File: src/rtl/inv_park_if.sv
// Operand/result bundle for the inverse Park transform block.
interface inv_park_if #(
  parameter int D_WIDTH = 18
);
  logic signed [D_WIDTH-1:0] d;
  logic signed [D_WIDTH-1:0] q;
  logic signed [D_WIDTH-1:0] sin;
  logic signed [D_WIDTH-1:0] cos;
  logic                      start;
  logic signed [D_WIDTH-1:0] alpha;
  logic signed [D_WIDTH-1:0] beta;
  logic                      done;
  logic                      busy;
  logic                      sat;

  modport master (
    output d, q, sin, cos, start,
    input  alpha, beta, done, busy, sat
  );

  modport slave (
    input  d, q, sin, cos, start,
    output alpha, beta, done, busy, sat
  );
endinterface

File: src/rtl/inv_park.sv
// Inverse Park transform: alpha = d*cos - q*sin, beta = d*sin + q*cos,
// one shared signed multiplier stepped over four cycles, saturated outputs.
module inv_park #(
  parameter int D_WIDTH = 18,
  parameter int Q_BITS  = 15
) (
  input logic       clk,
  input logic       rstb,
  inv_park_if.slave bus
);

  localparam int ACC_W = D_WIDTH + 2;

  localparam logic [2:0] IDLE = 3'd0;
  localparam logic [2:0] M0   = 3'd1;
  localparam logic [2:0] M1   = 3'd2;
  localparam logic [2:0] M2   = 3'd3;
  localparam logic [2:0] M3   = 3'd4;
  localparam logic [2:0] OUT  = 3'd5;

  logic [2:0]                state;
  logic signed [D_WIDTH-1:0] d_r, q_r, sin_r, cos_r;
  logic signed [D_WIDTH-1:0] mul_a, mul_b;
  logic signed [2*D_WIDTH-1:0] prod;
  logic signed [ACC_W-1:0]   term;
  logic signed [ACC_W-1:0]   acc_a, acc_b;
  logic signed [D_WIDTH-1:0] alpha_r, beta_r;
  logic                      sat_r, done_r;

  // True when the accumulator lies outside the D_WIDTH signed range.
  function automatic logic ovf(input logic signed [ACC_W-1:0] v);
    return !((&v[ACC_W-1:D_WIDTH-1]) || !(|v[ACC_W-1:D_WIDTH-1]));
  endfunction

  function automatic logic signed [D_WIDTH-1:0] clip(input logic signed [ACC_W-1:0] v);
    if (!ovf(v))
      return v[D_WIDTH-1:0];
    else if (v[ACC_W-1])
      return {1'b1, {(D_WIDTH-1){1'b0}}};
    else
      return {1'b0, {(D_WIDTH-1){1'b1}}};
  endfunction

  // Operand select for the single multiplier, one product per M-state.
  always_comb begin
    mul_a = d_r;
    mul_b = cos_r;
    case (state)
      M1: begin mul_a = q_r; mul_b = sin_r; end
      M2: begin mul_a = d_r; mul_b = sin_r; end
      M3: begin mul_a = q_r; mul_b = cos_r; end
      default: begin mul_a = d_r; mul_b = cos_r; end
    endcase
  end

  assign prod = mul_a * mul_b;
  assign term = ACC_W'(prod >>> Q_BITS);

  always_ff @(posedge clk or negedge rstb) begin
    if (!rstb) begin
      state   <= IDLE;
      d_r     <= '0;
      q_r     <= '0;
      sin_r   <= '0;
      cos_r   <= '0;
      acc_a   <= '0;
      acc_b   <= '0;
      alpha_r <= '0;
      beta_r  <= '0;
      sat_r   <= 1'b0;
      done_r  <= 1'b0;
    end else begin
      done_r <= 1'b0;
      case (state)
        IDLE: begin
          if (bus.start) begin
            d_r   <= bus.d;
            q_r   <= bus.q;
            sin_r <= bus.sin;
            cos_r <= bus.cos;
            state <= M0;
          end
        end
        M0: begin acc_a <= term;         state <= M1; end
        M1: begin acc_a <= acc_a - term; state <= M2; end
        M2: begin acc_b <= term;         state <= M3; end
        M3: begin acc_b <= acc_b + term; state <= OUT; end
        OUT: begin
          alpha_r <= clip(acc_a);
          beta_r  <= clip(acc_b);
          sat_r   <= ovf(acc_a) | ovf(acc_b);
          done_r  <= 1'b1;
          state   <= IDLE;
        end
        default: state <= IDLE;
      endcase
    end
  end

  assign bus.busy  = (state != IDLE);
  assign bus.alpha = alpha_r;
  assign bus.beta  = beta_r;
  assign bus.sat   = sat_r;
  assign bus.done  = done_r;

endmodule

File: src/flat_wrapper.sv
// flat-port wrapper written by rule: the top's interface ports become plain ports
module inv_park_flat 
#(
  parameter int D_WIDTH = 18,
  parameter int Q_BITS  = 15
)
  (clk, rstb, bus_d, bus_q, bus_sin, bus_cos, bus_start, bus_alpha, bus_beta, bus_done, bus_busy, bus_sat);
  inv_park_if #(.D_WIDTH(D_WIDTH)) bus_i ();
  input logic clk;
  input logic rstb;
  input wire logic [$bits(bus_i.d)-1:0] bus_d;
  input wire logic [$bits(bus_i.q)-1:0] bus_q;
  input wire logic [$bits(bus_i.sin)-1:0] bus_sin;
  input wire logic [$bits(bus_i.cos)-1:0] bus_cos;
  input wire logic [$bits(bus_i.start)-1:0] bus_start;
  output wire logic [$bits(bus_i.alpha)-1:0] bus_alpha;
  output wire logic [$bits(bus_i.beta)-1:0] bus_beta;
  output wire logic [$bits(bus_i.done)-1:0] bus_done;
  output wire logic [$bits(bus_i.busy)-1:0] bus_busy;
  output wire logic [$bits(bus_i.sat)-1:0] bus_sat;
  assign bus_i.d = bus_d;
  assign bus_i.q = bus_q;
  assign bus_i.sin = bus_sin;
  assign bus_i.cos = bus_cos;
  assign bus_i.start = bus_start;
  assign bus_alpha = bus_i.alpha;
  assign bus_beta = bus_i.beta;
  assign bus_done = bus_i.done;
  assign bus_busy = bus_i.busy;
  assign bus_sat = bus_i.sat;
  inv_park #(.D_WIDTH(D_WIDTH), .Q_BITS(Q_BITS)) u_core (.clk(clk), .rstb(rstb), .bus(bus_i));
endmodule
File: config.mk
export PLATFORM = asap7
export DESIGN_NAME = inv_park_flat
export DESIGN_NICKNAME = d
export VERILOG_FILES = /design/src/rtl/inv_park_if.sv /design/src/rtl/inv_park.sv /design/src/flat_wrapper.sv
export SDC_FILE = /design/constraint.sdc
export NUM_CORES = 1
export LEC_CHECK = 0
export ABC_AREA = 1
export BUFFER_PORTS_ARGS = -buffer_cell BUFx2_ASAP7_75t_R
export CAP_MARGIN = 20
export CORE_ASPECT_RATIO = 0.75
export CORE_MARGIN = 2.5
export CORE_UTILIZATION = 40
export CORNER = BC
export DETAILED_ROUTE_END_ITERATION = 10
export SKIP_CTS_REPAIR_TIMING = 1
export SLEW_MARGIN = 10
export SYNTH_ARGS = -nofsm -noshare
export SYNTH_HDL_FRONTEND = slang
export SYNTH_SLANG_ARGS = --single-unit
File: constraint.sdc
# times in ps, capacitances in fF
create_clock -name clk -period 1935 [get_ports clk]
set_clock_uncertainty 15 [all_clocks]
set_input_delay 580.5 -clock clk [delete_from_list [all_inputs] [get_ports clk]]
set_output_delay 580.5 -clock clk [all_outputs]
set_load 10 [all_outputs]
==> impl_results.md, run 1 <==
- Primary FF master, synth: DFFASRHQNx1
- Pre-antenna DRT Iters: 4
- Vias per cell: 7.11
- DRT Wirelength: 7800 um
- Hold crit path type: reg -> reg
- DRT iter0 DRCs: 488
- CTS tree: built
- Critical register-to-register path endpoint: u_core.acc_a[16]$_DFFE_PN0P_
- Die footprint: 1120 um2
- Fin Setup TNS: 0 ps
- Unique masters post-synth: 38
- Relative slew slack: 0.357
- R2R depth: 36
- Final Hold Viols: 0
- CTS clk-pin slew, worst paths: 12 ps
- Crit path top cell by count: FAx1
- Critical Path RT: 1965 ps
- Top cell type by total area after synthesis: FAx1
- Area delta synth->final: 7.62%
- H-tree depth: 4
- HPWL after DPL: 6620 um
- WL per Instance: 2.41 um
- Row cnt: 90
- Final Max Slew Viols: 0
- Sink Count: 153
- TritonCTS buffer count: 17
- Starting Density: 0.405
- Mapped Area: 322 um2
- Max incr delay on CP: 102 ps
- Setup crit end: u_core.acc_a[16]$_DFFE_PN0P_
- Root buffer cell: BUFx8
- Crit. Startpoint: u_core.state[2]$_DFFE_PN0P_
- R2R Setup Slk: 787 ps
- GPL Wtd Cong: 0.628
- Final ANT Viol Nets: 0
- Syn_area_per_cell: 0.115 um2
- Sequential area share after synthesis: 0.180
- Tightest Pin Transition: 206 ps
- Die Width: 37.7 um
- Critical path class: reg -> reg
- Share of the synthesized area in the top cell type: 0.185
- Final net count: 3357
- IO Pins: 114
- Top post-synthesis cells by count: 646 x INVx1, 374 x NOR2x1, 291 x FAx1, 248 x NAND2x1, 168 x AO21x1
- Final setup fails: 0
- Core ar.: 794 um2
- Top-count cell post-synth: INVx1
- Drt drc: 0
- RSZ-0062 raised after global routing: false
- Chip Height: 29.6 um
- WP data arrival: 1178 ps
- Yosys reg bits: 153
- Tcrit/Tclk final: 0.593
- Clock Latency Late Sink: 78 ps
- Via count: 23000
- Largest cells by area after synthesis: FAx1 18%, DFFASRHQNx1 18%, NOR2x1 10%
- Outcome: completed
- Max Freq: 871 MHz
- CP Launch Type: flip-flop
- IO Port Bufs: 113
- Share of cells above drive strength 1: 0.216
- Period minus WS final: 1148 ps
- Worst reg2reg startpoint: u_core.state[2]$_DFFE_PN0P_
- Total gr overflow: 0
- All-Layer GR Usage: 0.0852
- Ys async rst share: 1.00
- CP Capture Type: flip-flop
- Maximum buffer depth of the clock tree: 2
- Number of global-route vias before repair: 21700
- Antenna cells: 0
- Mapped Cells: 2799
- Highest-delay cell along the critical path: FAx1
- Yosys warning count: 1
- First-pass GRT wire length: 12100 um
- Worst-path fanout max: 20
- Max_cap viols: 0
- Largest net degree at the start of global routing: 136
==> area by class of cell <==
cell class	count	area (um2)
fill	4041	448
multi-input combinational	1891	227
sequential	153	58.0
inverter	654	28.9
timing repair buffer	121	9.54
tie	153	6.69
tap	226	6.59
clock buffer	17	5.31
clock inverter	15	4.02
==> cells in the final DEF (no fill, tap or decap), types with 9 or more instances in the layout <==
master / synthesis / routed
INVx1: 646 / 646
NOR2x1: 374 / 374
FAx1: 291 / 291
NAND2x1: 248 / 247
AO21x1: 168 / 168
OA21x2: 159 / 159
DFFASRHQNx1: 153 / 153
TIEHIx1: 1 / 153
XOR2x2: 148 / 148
OAI21x1: 113 / 113
BUFx2: 94 / 112
AND2x2: 103 / 103
AOI21x1: 102 / 102
NAND3x1: 24 / 24
AND3x1: 24 / 24
XNOR2x2: 20 / 20
OR2x2: 18 / 18
BUFx16f: 0 / 18
AO32x1: 16 / 16
NAND2x2: 14 / 15
NOR2x2: 11 / 11
OAI22x1: 11 / 11
NOR3x1: 9 / 9
MAJx2: 9 / 9
==> registers in the layout, summed over array words and instances, names as in the netlist <==
name,cells
u_core.acc_a,20
u_core.acc_b,20
u_core.bus.alpha,18
u_core.bus.beta,18
u_core.bus.done,1
u_core.bus.sat,1
u_core.cos_r,18
u_core.d_r,18
u_core.q_r,18
u_core.sin_r,18
u_core.state,3
==> worst max-delay path: cells and delay by family (launching register included) <==
family	cells	cell delay (ps)
XOR/XNOR	2	60
AND/OR/NAND/NOR	9	213
flip-flops	1	98
AO/OA/AOI/OAI	12	192
buffers and inverters	7	185
adder cells (fa/ha/maj)	6	336
==> through the flow <==
stage                     hold slack (ps)  worst slack (ps)  utilization  cell area (um2)  instances
final                                24.4               787        0.436              346       3230
after global routing                 25.9               742        0.436              346       3230
after CTS                            24.1               773        0.436              346       3229
after detailed placement             23.9               794        0.424              336       3197
after global placement               23.1               819        0.423              336       3196
after floorplan                      21.9               989            -              328       2951
==> metal layers <==
metal	GRT usage	up-vias	wire (um)
M1	-	8049	-
M2	0.202	13400	2950
M3	0.166	1468	3700
M4	0.0356	94	1020
M5	0.0111	0	122
M6	0	0	0
M7	0	-	0
==> cells by family (layout without fill, tap and decap cells) <==
logic type | after synthesis | in the layout | synth area share
and+or+nand+nor | 830 | 830 | 0.239
other | 1 | 153 | 0.000136
adders and majority gates | 300 | 300 | 0.188
xor gates and xnor gates | 168 | 168 | 0.0838
AOI/OAI and AO/OA | 593 | 593 | 0.195
buffers and inverters | 754 | 807 | 0.114
DFF | 153 | 153 | 0.180
==> how the worst min path moves through the flow <==
stage | start | endpoint | slack (ps) | cells past startpoint
final | u_core.acc_a[3]$_DFFE_PN0P_ | u_core.acc_a[3]$_DFFE_PN0P_ | 24 | 1
after global routing | u_core.acc_a[3]$_DFFE_PN0P_ | u_core.acc_a[3]$_DFFE_PN0P_ | 26 | 1
after CTS | u_core.acc_a[3]$_DFFE_PN0P_ | u_core.acc_a[3]$_DFFE_PN0P_ | 24 | 1
after detailed placement | u_core.acc_a[3]$_DFFE_PN0P_ | u_core.acc_a[3]$_DFFE_PN0P_ | 24 | 1
after global placement | u_core.acc_a[3]$_DFFE_PN0P_ | u_core.acc_a[3]$_DFFE_PN0P_ | 23 | 1
after floorplan | u_core.acc_a[3]$_DFFE_PN0P_ | u_core.acc_a[3]$_DFFE_PN0P_ | 22 | 1
Power of run 1 is not shown: default switching activity piles up to over one toggle a cycle in this logic, so the estimate is an artifact.
==> run 2, diff against run 1 <==
Settings changed: ABC_AREA 1 to 0.
Clock period 1935 ps to 1060 ps, I/O delays scaled along.
==> run 2 against run 1 <==
  * Critical path depth unchanged
  * Clock-buffer cell count increased by 3
  * Hold slack worse by 0.13 ps
  * Sequential cell count unchanged
  * Non-clock buffer count is 72 higher
  * Register-to-register slack lost 750 ps
  * Global-route usage down 0.54 points
  * Synthesized cell count shrank 5.0%
  * Wire length is 5.3% lower
  * Via count fell by 0.30%
  * Utilization grew 0.54 points
  * Critical path type unchanged
==> impl_results.md, run 2 <==
- Outcome: completed
- CP Launch Type: flip-flop
- Tcrit/Tclk final: 0.967
- Unique masters post-synth: 47
- Final setup fails: 0
- Row cnt: 89
- Tightest Pin Transition: 218 ps
- Core ar.: 784 um2
- Vias per cell: 7.34
- DRT Wirelength: 7380 um
- Hold crit path type: reg -> reg
- GPL Wtd Cong: 0.591
- Mapped Cells: 2658
- Starting Density: 0.408
- Antenna cells: 0
- H-tree depth: 4
- Worst-path fanout max: 19
- Max incr delay on CP: 57 ps
- Final Hold Viols: 0
- Top-count cell post-synth: INVx1
- CP Capture Type: flip-flop
- Top post-synthesis cells by count: 497 x INVx1, 291 x FAx1, 253 x AND2x2, 165 x NAND2x1, 159 x AO21x1
- Drt drc: 0
- Worst path top cell family by delay: simple AND/OR/NAND/NOR gates
- Cell count of the worst hold path: 1
- CTS clk-pin slew, worst paths: 11 ps
- Share of the synthesized area in the top cell type: 0.186
- Root buffer cell: BUFx8
- Critical Path RT: 1095 ps
- Clock Latency Late Sink: 72 ps
- Max_cap viols: 0
- Die footprint: 1110 um2
- Area delta synth->final: 8.11%
- Final net count: 3249
- All-Layer GR Usage: 0.0798
- Relative slew slack: 0.320
- Compound-gate portion of the synthesized area: 0.174
- Mapped Area: 320 um2
- Total gr overflow: 0
- Crit path top cell by count: FAx1
- Sequential area share after synthesis: 0.181
- Ys async rst share: 1.00
- Top Registers: u_core.acc_a x20, u_core.acc_b x20
- Post-synthesis simple-gate area fraction: 0.232
- Syn_area_per_cell: 0.120 um2
- Placed insts: 3061
- Sink Count: 153
- Via count: 22900
- Final ANT Viol Nets: 0
- Post-synthesis adder-cell area fraction: 0.211
- Maximum buffer depth of the clock tree: 2
- WP data arrival: 1059 ps
- Die Width: 37.7 um
- Chip Height: 29.5 um
- Most common cell after layout, fill and taps aside: INVx1
- Xor/xnor share of the synthesized area: 0.102
- Yosys warning count: 1
- Final Max Slew Viols: 0
- IO Pins: 114
- Share of cells above drive strength 1: 0.328
- WL per Instance: 2.37 um
- Critical path class: reg -> reg
- Most frequent cells in the layout: 495 x INVx1, 291 x FAx1, 252 x AND2x2
- TritonCTS buffer count: 17
- Largest net degree at the start of global routing: 83
- Critical path depth: 36
- Pre-antenna DRT Iters: 4
- Post-Place Setup Slack: -11.4 ps
- Main combinational cell family by area after synthesis: simple AND/OR/NAND/NOR gates
- Max Freq: 976 MHz
- Worst setup margin: 35.5 ps
- CP bufs+invs: 4
- First-pass GRT wire length: 11600 um
- Primary FF master, synth: DFFASRHQNx1
- DRT iter0 DRCs: 639
- Highest-delay cell along the critical path: FAx1
- HPWL after DPL: 6110 um
- Yosys reg bits: 153
- R2R depth: 36
- Layout Cells excl Fill: 3118
- IO Port Bufs: 113
- CTS tree: built
- Top cell type by total area after synthesis: FAx1
- Largest cells by area after synthesis: FAx1 19%, DFFASRHQNx1 18%, AND2x2 6.9%
- Number of global-route vias before repair: 21400
- Period minus WS final: 1025 ps
-- run 2: cells by family after synthesis --
group / Yosys count
compound gates: 486
xor+xnor: 203
fa+ha+maj: 353
buf+inv: 636
flops: 153
other cells: 1
simple gates: 826
-- run 2: layout make-up --
class,instances,area [um2]
clock buffers,20,5.89
clock inverters,11,1.24
fillers,3956,438
inverters,497,21.8
multi-input cells,1868,230
flip-flops and latches,153,58.0
well taps,223,6.50
tie cells,153,6.69
repair buffers,193,15.7
-- run 2: layer usage --
layer  global-route usage  routed length (um)  vias to the layer above
M3                  0.157                3600                     1416
M2                  0.194                2870                    13300
M7                      0                   0                        -
M5                 0.0136                 144                        2
M6                      0                   1                        0
M1                      -                   -                     8049
M4                 0.0232                 769                      122
-- run 2: worst paths after layout --
kind                                                        from                          endpoint  slack (ps)
worst min register to register  u_core.bus.alpha[13]$_DFFE_PN0P_  u_core.bus.alpha[13]$_DFFE_PN0P_          24
worst max-delay path                 u_core.state[1]$_DFFE_PN0P_      u_core.acc_a[19]$_DFFE_PN0P_          35
max in group asynchronous                                   rstb   u_core.bus.beta[16]$_DFFE_PN0P_         645
min in group asynchronous                                   rstb         u_core.q_r[9]$_DFFE_PN0P_         244
worst max register to register       u_core.state[1]$_DFFE_PN0P_      u_core.acc_a[19]$_DFFE_PN0P_          35
worst min-delay path            u_core.bus.alpha[13]$_DFFE_PN0P_  u_core.bus.alpha[13]$_DFFE_PN0P_          24
-- run 2: metrics by stage --
step | hold slack (ps) | util | setup TNS (ps) | cell area, um2
2_1_floorplan | 23.0 | - | 0 | 327
3_3_place_gp | 24.2 | 0.429 | -7.24 | 336
3_5_place_dp | 24.6 | 0.429 | -46.8 | 336
4_1_cts | 24.8 | 0.438 | -245 | 343
5_1_grt | 25.5 | 0.441 | -4.54 | 346
6_report | 24.3 | 0.441 | 0 | 346
-- run 2: worst register-to-register path, delay by kind of cell (launching register included) --
family,cells,stage delay (ps)
adder cells (fa/ha/maj),6,244
AND/OR/NAND/NOR,12,272
flip-flops,1,54
AO/OA/AOI/OAI,10,240
buffers and inverters,4,72
XOR/XNOR,4,111
Power of run 2 is left out for the same reason.
==> run 3, diff against run 2 <==
Settings changed: CORE_ASPECT_RATIO 0.75 to 1.75, CTS_BUF_LIST from default to BUFx4_ASAP7_75t_R BUFx8_ASAP7_75t_R BUFx16f_ASAP7_75t_R.
==> run 3 against run 2 <==
  * Sequential share of layout area is 0.13 points lower
  * Non-clock buffer count up 19
  * Register-to-register slack lost 7 ps
  * Critical path type unchanged
  * Cell area is 0.80% higher
  * Clock-buffer cell count did not move
  * Critical path depth unchanged
  * Fmax decreased by 0.66%
==> impl_results.md, run 3 (synthesis gave the netlist of run 2 again) <==
- Worst-path fanout max: 19
- Maximum buffer depth of the clock tree: 2
- Final Hold Viols: 0
- Top Registers: u_core.acc_a x20, u_core.acc_b x20
- R2R depth: 36
- Die footprint: 1120 um2
- Crit path top cell by count: FAx1
- Row cnt: 137
- HPWL after DPL: 6040 um
- Area delta synth->final: 8.98%
- Sink Count: 153
- Starting Density: 0.406
- Root buffer cell: BUFx8
- Critical Path RT: 1090 ps
- Die Width: 26.4 um
- Total gr overflow: 0
- Critical path class: reg -> reg
- CTS clk-pin slew, worst paths: 11 ps
- CP Capture Type: flip-flop
- Largest net degree at the start of global routing: 84
- IO Pins: 114
- Cell count of the worst hold path: 1
- DRT iter0 DRCs: 608
- Relative slew slack: 0.442
- Top Layer Used: M6
- M4 wire length: 531 um
- Tightest Pin Transition: 179 ps
- WL per Instance: 2.23 um
- TritonCTS buffer count: 17
- Final ANT Viol Nets: 0
- Chip Height: 42.4 um
- Outcome: completed
- Period minus WS final: 1031 ps
- Core ar.: 789 um2
- Tcrit/Tclk final: 0.973
- First-pass GRT wire length: 11300 um
- Most frequent cells in the layout: 496 x INVx1, 291 x FAx1, 251 x AND2x2
- Max Freq: 970 MHz
- Highest-delay cell along the critical path: DFFASRHQNx1
- Hold Slack: 24.4 ps
- Number of global-route vias before repair: 21700
- Final net count: 3268
- GPL Wtd Cong: 0.626
- Max_cap viols: 0
- IO Port Bufs: 113
- Final Max Slew Viols: 0
- Hold crit path type: reg -> reg
- DRT Wirelength: 7100 um
- Via count: 22200
- Pre-antenna DRT Iters: 4
- M2 wire length: 2220 um
- Max incr delay on CP: 57 ps
- Antenna cells: 0
- Share of cells above drive strength 1: 0.332
- Most common cell after layout, fill and taps aside: INVx1
- Clock Latency Late Sink: 64 ps
- WP data arrival: 1062 ps
- Drt drc: 0
- Final setup fails: 0
- Vias per cell: 6.96
- Wire length on M3: 4180 um
- Fin Setup TNS: 0 ps
- CTS tree: built
- CP Launch Type: flip-flop
- H-tree depth: 4
- All-Layer GR Usage: 0.0771
==> run 3: changes by cell type in the layout (fill, tap and decap cells not counted), sizes merged <==
cell,before,now
BUF,213,232
CKINVDC,1,0
INV,507,509
==> run 3: worst paths after layout <==
| path | from | to | slack (ps) |
|---|---|---|---|
| min in group asynchronous | rstb | u_core.bus.beta[13]$_DFFE_PN0P_ | 250 |
| max in group asynchronous | rstb | u_core.d_r[4]$_DFFE_PN0P_ | 636 |
| worst min-delay path | u_core.bus.alpha[13]$_DFFE_PN0P_ | u_core.bus.alpha[13]$_DFFE_PN0P_ | 24 |
| worst max register to register | u_core.state[1]$_DFFE_PN0P_ | u_core.acc_a[19]$_DFFE_PN0P_ | 29 |
| worst max-delay path | u_core.state[1]$_DFFE_PN0P_ | u_core.acc_a[19]$_DFFE_PN0P_ | 29 |
| worst min register to register | u_core.bus.alpha[13]$_DFFE_PN0P_ | u_core.bus.alpha[13]$_DFFE_PN0P_ | 24 |
==> run 3: metrics by stage <==
| stage | instance area [um2] | cells | worst slack [ps] | utilization |
|---|---|---|---|---|
| final | 349 | 3189 | 28.6 | 0.442 |
| after global routing | 349 | 3189 | -1.69 | 0.442 |
| after CTS | 344 | 3143 | -40.4 | 0.436 |
| after detailed placement | 337 | 3111 | -30.1 | 0.428 |
| after global placement | 337 | 3109 | -26.0 | 0.427 |
| after floorplan | 327 | 2810 | 19.6 | - |
==> run 3: routing by layer <==
metal  track usage  up-vias
M1               -     8078
M2           0.146    13000
M3           0.187     1027
M4          0.0189      115
M5          0.0158        3
M6               0        0
M7               0        -
==> run 3: worst max-delay path: cells and delay by family, from the launching register on <==
kind / cells / cell delay, ps
AOI/OAI and AO/OA: 11 / 249
and+or+nand+nor: 10 / 200
buffers and inverters: 4 / 80
DFF: 1 / 57
adders and majority gates: 6 / 244
xor gates and xnor gates: 5 / 145
==> run 3: layout make-up <==
class | instances | area (um2)
Fill cell | 4109 | 440
Multi-Input combinational cell | 1868 | 230
Sequential cell | 153 | 58.0
Inverter | 497 | 21.8
Timing Repair Buffer | 212 | 17.6
Tap cell | 274 | 7.99
Tie cell | 153 | 6.69
Clock buffer | 20 | 5.61
Clock inverter | 12 | 0.933
Power of run 3 is left out for the same reason.
